--- src/rtl/div16x8.sv ---
`default_nettype none
// ============================================================================
// Module   : div16x8
// Purpose  : Iterative restoring unsigned divider, 16-bit / 8-bit, one
//            quotient bit per clock, start/done handshake.
// Revision : 1.0 - initial release
// ============================================================================
module div16x8 #(
    parameter int NW = 16,
    parameter int DW = 8
) (
    input  logic          clk,
    input  logic          rst,
    input  logic          start,
    input  logic [NW-1:0] N,
    input  logic [DW-1:0] D,
    output logic [NW-1:0] Q,
    output logic [DW-1:0] R,
    output logic          busy,
    output logic          done,
    output logic          div0
);

    localparam int            c_CNT_W    = $clog2(NW);
    localparam [c_CNT_W-1:0]  c_CNT_INIT = c_CNT_W'(NW - 1);

    typedef enum logic [1:0] {
        S_IDLE = 2'd0,
        S_BUSY = 2'd1,
        S_DONE = 2'd2
    } state_t;

    state_t             r_state;
    logic [NW-1:0]      r_dvd;
    logic [DW-1:0]      r_dsr;
    logic [DW-1:0]      r_rem;
    logic [c_CNT_W-1:0] r_cnt;

    logic [DW:0]        w_t;
    logic [DW:0]        w_diff;
    logic               w_ge;
    logic [DW-1:0]      w_rem_nxt;
    logic [NW-1:0]      w_dvd_nxt;

    // The partial remainder is always below the divisor, so t < 2*dsr and the
    // top bit of t - dsr is a reliable borrow flag; only DW remainder bits are kept.
    assign w_t       = {r_rem, r_dvd[NW-1]};
    assign w_diff    = w_t - {1'b0, r_dsr};
    assign w_ge      = ~w_diff[DW];
    assign w_rem_nxt = w_ge ? w_diff[DW-1:0] : w_t[DW-1:0];
    assign w_dvd_nxt = {r_dvd[NW-2:0], w_ge};

    always_ff @(posedge clk) begin
        if (rst) begin
            r_state <= S_IDLE;
            r_dvd   <= '0;
            r_dsr   <= '0;
            r_rem   <= '0;
            r_cnt   <= '0;
            Q       <= '0;
            R       <= '0;
            busy    <= 1'b0;
            done    <= 1'b0;
            div0    <= 1'b0;
        end else begin
            done <= 1'b0;
            case (r_state)
                S_IDLE: begin
                    if (start) begin
                        r_dvd <= N;
                        r_dsr <= D;
                        r_rem <= '0;
                        r_cnt <= c_CNT_INIT;
                        if (D == '0) begin
                            r_state <= S_DONE;
                            done    <= 1'b1;
                            Q       <= '1;
                            R       <= N[DW-1:0];
                            div0    <= 1'b1;
                        end else begin
                            r_state <= S_BUSY;
                            busy    <= 1'b1;
                        end
                    end
                end
                S_BUSY: begin
                    r_dvd <= w_dvd_nxt;
                    r_rem <= w_rem_nxt;
                    r_cnt <= r_cnt - 1'b1;
                    if (r_cnt == '0) begin
                        r_state <= S_DONE;
                        busy    <= 1'b0;
                        done    <= 1'b1;
                        Q       <= w_dvd_nxt;
                        R       <= w_rem_nxt;
                        div0    <= 1'b0;
                    end
                end
                S_DONE: begin
                    r_state <= S_IDLE;
                end
                default: begin
                    r_state <= S_IDLE;
                end
            endcase
        end
    end

endmodule
`default_nettype wire

--- config.mk ---
export PLATFORM = ihp-sg13g2
export DESIGN_NAME = div16x8
export DESIGN_NICKNAME = d
export VERILOG_FILES = /design/src/rtl/div16x8.sv
export SDC_FILE = /design/constraint.sdc
export NUM_CORES = 1
export LEC_CHECK = 0
export ABC_CLOCK_PERIOD_IN_PS = 1800
export BUFFER_PORTS_ARGS = -buffer_cell sg13g2_buf_2
export CAP_MARGIN = 20
export CORE_MARGIN = 20
export CORE_UTILIZATION = 58
export DETAILED_ROUTE_END_ITERATION = 6
export PLACE_DENSITY = 0.79
export SYNTH_ARGS = -nofsm -noshare
export SYNTH_HDL_FRONTEND = slang
export SYNTH_SLANG_ARGS = --single-unit
--- constraint.sdc ---
create_clock -name clk -period 1.8 [get_ports clk]
set_input_delay 0.09 -clock clk [delete_from_list [all_inputs] [get_ports clk]]
set_output_delay 0.09 -clock clk [all_outputs]
set_load 0.05 [all_outputs]
==> results of run 1 <==
-- final cells by class --
type,instances,area share
Sequential cell,65,0.377
Clock inverter,15,0.00967
Tie cell,65,0.0559
Inverter,12,0.00773
Clock buffer,17,0.0464
Multi-Input combinational cell,350,0.382
Timing Repair Buffer,113,0.121
-- per-layer routing --
metal	global-route usage	vias up	wire, um
Metal3	0.126	92	5860
Metal1	-	1922	-
Metal2	0.223	1573	6880
Metal4	0	0	653
Metal5	0	-	0
-- logic make-up (layout without fill, tap and decap cells) --
family	count (synthesis)	count (layout)	share of synthesized area
AOI/OAI and AO/OA	81	81	0.111
xor gates and xnor gates	6	6	0.0124
buffers and inverters	53	157	0.0824
DFF	65	65	0.455
muxes	5	5	0.0135
other	1	65	0.00104
and+or+nand+nor	258	258	0.325
-- power groups by stage --
| stage | clock network, mW | registers [mW] | logic [mW] |
|---|---|---|---|
| after floorplan | 0 | 2.23 | 0.460 |
| after global placement | 0 | 2.18 | 0.577 |
| after detailed placement | 0 | 2.18 | 0.594 |
| after CTS | 1.15 | 2.16 | 0.610 |
| after global routing | 1.21 | 2.17 | 0.689 |
| final | 1.13 | 2.16 | 0.625 |
-- layout by cell type, fill, tap and decap left out, types with 26 or more instances in the layout --
cell / n
inv_1: 27
nand3_1: 26
buf_1: 46
nor2_1: 50
nor3_1: 42
dfrbpq_1: 65
tiehi: 65
buf_2: 56
a21oi_1: 51
nand2_1: 67
-- flip-flops by register name, indices dropped and copies added, names as in the netlist --
register  cells
done          1
r_state       2
div0          1
r_dvd        16
r_cnt         4
Q            16
r_rem         8
r_dsr         8
busy          1
R             8
-- path summary, 6_finish.rpt --
check / slack [ns] / startpoint / to
setup reg to reg: 0.12 / r_dsr[0]$_SDFFE_PP0P_ / R[4]$_SDFFE_PP0P_
setup / recovery: 0.12 / r_dsr[0]$_SDFFE_PP0P_ / R[4]$_SDFFE_PP0P_
hold / removal: 0.02 / N[9] / r_dvd[9]$_SDFFE_PP0P_
hold reg to reg: 0.30 / busy$_SDFFE_PP0P_ / busy$_SDFFE_PP0P_
-- what timing repair did --
action | CTS | global route
endpoints found under the hold margin | 10 | 1
resized for setup | 0 | 2
setup endpoints to repair | 0 | 12
hold buffers | 10 | 1
setup buffers | 0 | 3
-- worst max-delay path, stage by stage, from the launching register on --
cell      delay, ns
dfrbpq_1       0.22
nor2b_2        0.16
a221oi_1       0.11
o21ai_1        0.18
buf_1          0.12
a21oi_1        0.07
a21oi_2        0.09
mux2_2         0.20
buf_2          0.11
or4_2          0.25
nand3_1        0.05
==> key figures, run 1 <==
Status
  – Outcome: complete, but fails checks
  – Failing checks: fanout limit

Synthesis
  – Sequential-to-total area share from yosys stat: 0.455
  – Area contributors post-synth: dfrbpq_1 46%, nand2_1 6.9%, a21oi_1 6.6%
  – Cell taking the most area after synthesis: dfrbpq_1
  – Avg Inst Size Synth: 14.9 sq um
  – Leading register cell type out of synthesis: dfrbpq_1
  – Top-area cell type share of the netlist area: 0.455
  – Most common cell in the synthesized netlist: nand2_1
  – Synth warn: 1
  – Mapped Cells: 469
  – FF+latch count, synth: 65
  – List of most frequent post-synthesis cells: 67 x nand2_1, 65 x dfrbpq_1, 51 x a21oi_1
  – Cell variety after synth: 37
  – Mapped Area: 7000 sq um

Floorplan
  – Die Height: 150 um
  – Initial core utilization: 0.604
  – Rows: 28
  – Die X: 150 um
  – Core ar.: 11,600 sq um
  – Die area: 22,500 sq um
  – # Taps: 0
  – # IOs: 54

Drt
  – Via density: 5.63
  – Final WL: 13,400 um
  – First-pass DRT Iterations: 4
  – Residual DRC: 0
  – WL per Instance: 21.0 um
  – Starting DRT DRC Count: 125
  – Vias: 3,587
  – Antenna Nets Post-Route: 0

Clock network
  – Max clock buf depth: 2
  – Worst-Skew Late Latency: 0.33 ns
  – Clock Sinks: 65
  – H-tree Lvls: 4
  – TritonCTS Buffers: 17
  – Root Buffer: buf_4
  – CTS tree: built
  – Clock transition at path regs: 0.03 ns

Placed design
  – RD Place Congestion: 0.523
  – Worst slack at placement: 0.0673 ns
  – IO buf count: 53
  – Placed cells: 591
  – Post-DP Area: 7770 sq um
  – DPL Wire Length: 10,400 um

Critical path
  – Crit-path max FO: 8
  – WS Path Type: flip-flop to flip-flop
  – Worst Path Required: 2.01 ns
  – Worst endpoint data arrival time: 1.89 ns
  – Reg2Reg Depth: 10
  – Crit. End Element: flip-flop
  – Nature of the critical path startpoint: flip-flop

Final layout
  – Share of post-route cells with drive strength above 1: 0.133
  – Fill cells: 566
  – Multi-input logic area: 3230 sq um
  – Final instance area: 8450 sq um
  – Syn-to-layout area delta: 20.7%
  – Diode count: 0
  – Layout net count: 651
  – Final std cells w/o fill: 637
  – Core Util, Final: 0.729
  – Area taken by flip-flops and latches: 3180 sq um

Global route
  – Antenna violations before repair: 0
  – Global Route Usage Sum: 0.0844
  – Vias in the first global route: 3,417
  – Largest net degree at the start of global routing: 17
  – First-pass GRT wire length: 21,200 um
  – Gr ovfl total: 0

STA
  – Max-slew violation count: 0
  – Post-route setup TNS: 0 ns
  – Final hold violation count: 0
  – Final setup violation count: 0
  – Final Hold Slack: 0.0219 ns
  – Pins over their fanout limit: 1
  – Final min period: 1.68 ns
  – Least-Margin Pin Slew: 0.383 ns
  – Clock skew: 0.00366 ns
  – Final worst slack: 0.115 ns
  – Period utilisation layout: 0.936
  – F_max: 0.594 GHz
  – Relative slew slack: 0.847

Power and ir drop
  – Logic gate share of total power: 0.160
  – Int Power: 3.03 mW
  – Psw: 0.882 mW
  – Worst VDD drop: 0.00641 V
  – Sw Share: 0.225
  – Final Total Pwr: 3.91 mW
  – Cell area power density: 463 nW/um^2
  – Pleak: 241 nW
  – Reg power frac: 0.553
  – Clock network power share: 0.288

Worst hold path
  – Worst min-delay path category: primary input to flip-flop
  – WHS Path Cells: 5

Job
  – Max Cap Viol: 0
(Power assumes the default switching activity.)
==> run 2, diff against run 1 <==
ABC_CLOCK_PERIOD_IN_PS = 2000   (was 1800)
CORE_UTILIZATION = 60   (was 58)
PLACE_DENSITY = 0.81   (was 0.79)
clock period = 2 ns   (was 1.8 ns; I/O delays follow)
==> key figures, run 2 (synthesized netlist as in run 1, its figures left out) <==
Drt
  – Antenna Nets Post-Route: 0
  – WL per Instance: 21.8 um
  – Final WL: 13,700 um
  – Residual DRC: 0
  – First-pass DRT Iterations: 4
  – Vias: 3,599
  – Starting DRT DRC Count: 194
  – Via density: 5.75

Final layout
  – Layout net count: 640
  – Largest regs: Q: 16 flops, r_dvd: 16 flops
  – Commonest non-fill, non-tap cell in the layout: nand2_1
  – Syn-to-layout area delta: 19.2%
  – Area taken by flip-flops and latches: 3180 sq um
  – Multi-input logic area: 3230 sq um
  – Commonest cells after routing, fill and taps aside: 67 x nand2_1, 65 x dfrbpq_1, 65 x tiehi, 54 x buf_2, 51 x a21oi_1
  – Fill cells: 506
  – Share of post-route cells with drive strength above 1: 0.133
  – Diode count: 0

Critical path
  – WS Path Type: flip-flop to flip-flop
  – Worst Path Required: 2.22 ns
  – Critical R2R Launch: r_dsr[0]$_SDFFE_PP0P_
  – Nature of the critical path startpoint: flip-flop
  – Crit path from: r_dsr[0]$_SDFFE_PP0P_
  – Crit. End Element: flip-flop
  – Worst endpoint data arrival time: 2.05 ns
  – Crit-path max FO: 8

STA
  – Max-slew violation count: 0
  – Final setup violation count: 0
  – Post-route setup TNS: 0 ns
  – Final worst slack: 0.166 ns
  – Clock skew: 0.00696 ns
  – Final hold violation count: 0
  – Final min period: 1.83 ns
  – Relative slew slack: 0.833
  – RSZ-0062 raised after global routing: false
  – Pins over their fanout limit: 1
  – Least-Margin Pin Slew: 0.420 ns
  – Period utilisation layout: 0.917
  – F_max: 0.545 GHz

Floorplan
  – Die area: 21,900 sq um
  – Die X: 148 um
  – Initial core utilization: 0.638
  – Die Height: 148 um
  – Rows: 27
  – Core ar.: 11,000 sq um
  – # IOs: 54
  – # Taps: 0

Global route
  – Global Route Usage Sum: 0.0881
  – First-pass GRT wire length: 21,900 um
  – Antenna violations before repair: 0
  – Vias in the first global route: 3,572
  – Gr ovfl total: 0
  – Largest net degree at the start of global routing: 17

Clock network
  – Root Buffer: buf_4
  – H-tree Lvls: 4
  – Clock transition at path regs: 0.04 ns
  – Clock Sinks: 65
  – Setup bufs post-CTS: 0
  – TritonCTS Buffers: 17
  – CTS tree: built
  – Max clock buf depth: 2
  – Worst-Skew Late Latency: 0.34 ns

Power and ir drop
  – Worst VDD drop: 0.00890 V
  – Pleak: 209 nW
  – Final Total Pwr: 3.52 mW
  – Cell area power density: 422 nW/um^2

Placed design
  – Worst slack at placement: 0.199 ns
  – DPL Wire Length: 10,500 um
  – RD Place Congestion: 0.520
  – IO buf count: 53

Job
  – Max Cap Viol: 0

Status
  – Outcome: complete, but fails checks
  – Failing checks: fanout limit

Worst hold path
  – Min-delay src: N[11]
  – Worst min-delay path category: primary input to flip-flop
run 2: changes by cell type in the layout (fill, tap and decap cells not counted):
| cell | previous run | this run |
|---|---|---|
| dlygate4sd3_1 | 11 | 9 |
| buf_2 | 56 | 54 |
| buf_1 | 46 | 39 |
run 2: per-layer routing:
metal / routed length [um] / part of all wire / GRT usage / up-vias
Metal1: - / - / - / 1897
Metal2: 7350 / 0.54 / 0.227 / 1615
Metal3: 5980 / 0.44 / 0.136 / 87
Metal4: 332 / 0.024 / 0 / 0
Metal5: 0 / 0 / 0 / -
run 2: timing repair:
action,4_1_cts,5_1_grt
hold buffers,9,0
resized for setup,0,0
endpoints found under the hold margin,8,0
run 2: stage by stage:
stage	instances	utilization	hold slack, ns	cell area, sq um
3_5_place_dp	585	0.704	0.282	7720
5_1_grt	626	0.760	0.0217	8340
6_report	626	0.760	0.0261	8340
4_1_cts	626	0.760	0.0115	8340
3_3_place_gp	585	0.704	0.273	7720
2_1_floorplan	533	-	0.206	7460
run 2: final cells by class:
class                      count  share of cell area
multi-input combinational    350               0.387
clock inverter                15             0.00978
inverter                      12             0.00783
tie                           65              0.0565
sequential                    65               0.382
clock buffer                  17              0.0470
timing repair buffer         102               0.110
run 2: worst paths after layout:
path,cells after the start,slack [ns],end
worst max register to register,9,0.17,r_rem[1]$_SDFFE_PP0P_
worst min-delay path,5,0.03,r_dvd[11]$_SDFFE_PP0P_
worst min register to register,2,0.30,busy$_SDFFE_PP0P_
worst max-delay path,9,0.17,r_rem[1]$_SDFFE_PP0P_
run 2: critical path: stages (launching register included):
cell and delay, ns:
dfrbpq_1 0.22, nor2b_2 0.17, a221oi_1 0.12, o21ai_1 0.23
nand3_1 0.17, a21oi_2 0.13, mux2_2 0.24, buf_1 0.14
or4_2 0.25, nand4_1 0.05
run 2: where the power goes:
group	internal [mW]	switching [mW]
Sequential	1.89	0.0552
Clock	0.625	0.400
Combinational	0.197	0.352
Total	2.72	0.807
==> run 3, diff against run 2 <==
ABC_AREA = 1   (was not set)
ABC_CLOCK_PERIOD_IN_PS = 1750   (was 2000)
CORE_UTILIZATION = 57   (was 60)
PLACE_DENSITY = 0.79   (was 0.81)
clock period = 1.75 ns   (was 2 ns; I/O delays follow)
==> key figures, run 3 <==
Status
  – Outcome: complete, but fails checks
  – Failing checks: fanout limit, setup timing

STA
  – Final Hold Slack: 0.0268 ns
  – Period utilisation layout: 1.01
  – Clock skew: 0.00997 ns
  – Final setup violation count: 2
  – Final hold violation count: 0
  – RSZ-0062 raised after global routing: true
  – Relative slew slack: 0.875
  – Final min period: 1.77 ns
  – Max-slew violation count: 0
  – Pins over their fanout limit: 1
  – Post-route setup TNS: -0.0282 ns
  – Least-Margin Pin Slew: 0.313 ns
  – Final worst slack: -0.0237 ns
  – F_max: 0.564 GHz

Synthesis
  – Top-area cell type share of the netlist area: 0.531
  – Mapped Area: 6000 sq um
  – Sequential-to-total area share from yosys stat: 0.531
  – Cell taking the most area after synthesis: dfrbpq_1
  – Cell variety after synth: 20
  – Leading register cell type out of synthesis: dfrbpq_1
  – Synth warn: 1
  – Most common cell in the synthesized netlist: nand2_1
  – FF+latch count, synth: 65
  – Mapped Cells: 409
  – Area contributors post-synth: dfrbpq_1 53%, a21oi_1 9.7%, nand2_1 8.7%
  – Avg Inst Size Synth: 14.7 sq um
  – List of most frequent post-synthesis cells: 72 x nand2_1, 65 x dfrbpq_1, 64 x a21oi_1

Placed design
  – Post-DP Area: 7070 sq um
  – Worst slack at placement: 0.0379 ns
  – IO buf count: 53
  – RD Place Congestion: 0.485
  – Placed cells: 539
  – DPL Wire Length: 9280 um

Final layout
  – Syn-to-layout area delta: 31.1%
  – Share of post-route cells with drive strength above 1: 0.197
  – Fill cells: 437
  – Commonest cells after routing, fill and taps aside: 65 x tiehi, 64 x a21oi_1, 62 x dfrbpq_1, 58 x nand2_1, 56 x buf_2
  – Commonest non-fill, non-tap cell in the layout: tiehi
  – Layout net count: 604
  – Diode count: 0
  – Core Util, Final: 0.783
  – Largest regs: Q: 16 flops, r_dvd: 16 flops
  – Final instance area: 7870 sq um
  – Final std cells w/o fill: 590

Worst hold path
  – Worst hold path endpoint: r_dvd[5]$_SDFFE_PP0P_
  – Worst min-delay path category: primary input to flip-flop
  – Min-delay src: N[5]
  – WHS Path Cells: 5

Critical path
  – Critical path's top delay family: simple AND/OR/NAND/NOR gates
  – CP peak stage delay: 0.19 ns
  – Reg2Reg Depth: 24
  – Crit path top cell by count: nand2_2
  – Nature of the critical path startpoint: flip-flop
  – Worst Path Required: 1.96 ns
  – CP cell instances: inv_2, nor2_2, o21ai_1, nand2_1, nand2_2, nand2_2, nand2_2, nand2_2, nand2_2, nand2_2, nand2_2, nand2_2, nand2_2, nand2_2, nand2_1, nand2_1, nand2_2, inv_2, nor2_2, buf_8, nand2_2, nand2_2, nor2b_1, nor2_1
  – Worst r2r dst: r_rem[2]$_SDFFE_PP0P_
  – Slowest CP cell: dfrbpq_2
  – Critical R2R Launch: r_dsr[0]$_SDFFE_PP0P_
  – WS Path Type: flip-flop to flip-flop
  – WP depth: 24
  – Crit-path max FO: 6
  – Worst Path Buf+Inv: 3
  – Crit. End Element: flip-flop
  – Worst endpoint data arrival time: 1.99 ns
  – Reg2Reg Setup Slack: -0.02 ns

Clock network
  – H-tree Lvls: 4
  – Max clock buf depth: 2
  – Root Buffer: buf_4
  – Clock transition at path regs: 0.04 ns
  – TritonCTS Buffers: 17
  – Clock Sinks: 65
  – Worst-Skew Late Latency: 0.34 ns
  – CTS tree: built

Floorplan
  – Initial core utilization: 0.597
  – Die area: 20,300 sq um
  – Die X: 143 um
  – Rows: 26
  – Die Height: 143 um
  – Core ar.: 10,000 sq um
  – # IOs: 54
  – # Taps: 0

Drt
  – Starting DRT DRC Count: 174
  – First-pass DRT Iterations: 4
  – Final WL: 12,400 um
  – Residual DRC: 0
  – Top Layer Used: Metal5
  – WL per Instance: 21.0 um
  – Metal3 Routed Length: 5010 um
  – Vias: 3,152
  – Via density: 5.34
  – Antenna Nets Post-Route: 0
  – Wl on Metal2: 6700 um
  – Routed wl Metal4: 647 um

Global route
  – First-pass GRT wire length: 19,100 um
  – Vias in the first global route: 3,113
  – Largest net degree at the start of global routing: 17
  – Antenna violations before repair: 0
  – Global Route Usage Sum: 0.0845
  – Gr ovfl total: 0

Job
  – Max Cap Viol: 0

Power and ir drop
  – Cell area power density: 588 nW/um^2
  – Worst VDD drop: 0.00400 V
  – Pleak: 186 nW
  – Final Total Pwr: 4.63 mW
[run 3: power breakdown]
group,internal [mW],switching (mW),total (mW)
Sequential,2.30,0.0869,2.39
Combinational,0.362,0.707,1.07
Clock,0.715,0.453,1.17
Total,3.38,1.25,4.63
[run 3: routing by layer]
layer	global-route usage	up-vias
Metal5	0	-
Metal2	0.225	1389
Metal1	-	1646
Metal4	0.00140	4
Metal3	0.124	113
[run 3: kinds of logic after synthesis]
group / after synthesis / synth area share
AO/OA/AOI/OAI: 107 / 0.162
buffers and inverters: 59 / 0.0608
other: 1 / 0.00121
AND/OR/NAND/NOR: 164 / 0.214
XOR/XNOR: 13 / 0.0314
flip-flops: 65 / 0.531
[run 3: timing repair]
item,in CTS,in global routing
gates resized for setup,0,24
setup buffers,0,9
hold buffers,10,0
endpoints found under the setup margin,0,18
endpoints found under the hold margin,13,0
[run 3: worst reg2reg max path, stage delays in order, from the launching register on]
cell	delay, ns
dfrbpq_2	0.19
inv_2	0.04
nor2_2	0.04
o21ai_1	0.13
nand2_1	0.09
nand2_2	0.05
nand2_2	0.05
nand2_2	0.05
nand2_2	0.05
nand2_2	0.04
nand2_2	0.05
nand2_2	0.05
nand2_2	0.06
nand2_2	0.06
nand2_2	0.06
nand2_1	0.04
nand2_1	0.06
nand2_2	0.07
inv_2	0.04
nor2_2	0.10
buf_8	0.12
nand2_2	0.07
nand2_2	0.05
nor2b_1	0.04
nor2_1	0.06
[run 3: cell type report]
type                       instances  area (sq um)  area share
tie                               65           472      0.0600
sequential                        65          3190       0.406
multi-input combinational        284          2510       0.319
clock inverter                    15          81.6      0.0104
timing repair buffer             105           994       0.126
inverter                          39           223      0.0284
clock buffer                      17           392      0.0498
[run 3: worst max-delay path by stage]
stage | start | endpoint | slack, ns
2_1_floorplan | r_dsr[0]$_SDFFE_PP0P_ | r_rem[7]$_SDFFE_PP0P_ | 0.28
3_3_place_gp | r_dsr[0]$_SDFFE_PP0P_ | R[6]$_SDFFE_PP0P_ | 0.13
3_5_place_dp | r_dsr[0]$_SDFFE_PP0P_ | R[6]$_SDFFE_PP0P_ | 0.04
4_1_cts | r_dsr[0]$_SDFFE_PP0P_ | R[6]$_SDFFE_PP0P_ | 0.02
5_1_grt | r_dsr[0]$_SDFFE_PP0P_ | r_rem[2]$_SDFFE_PP0P_ | -0.18
6_report | r_dsr[0]$_SDFFE_PP0P_ | r_rem[2]$_SDFFE_PP0P_ | -0.02
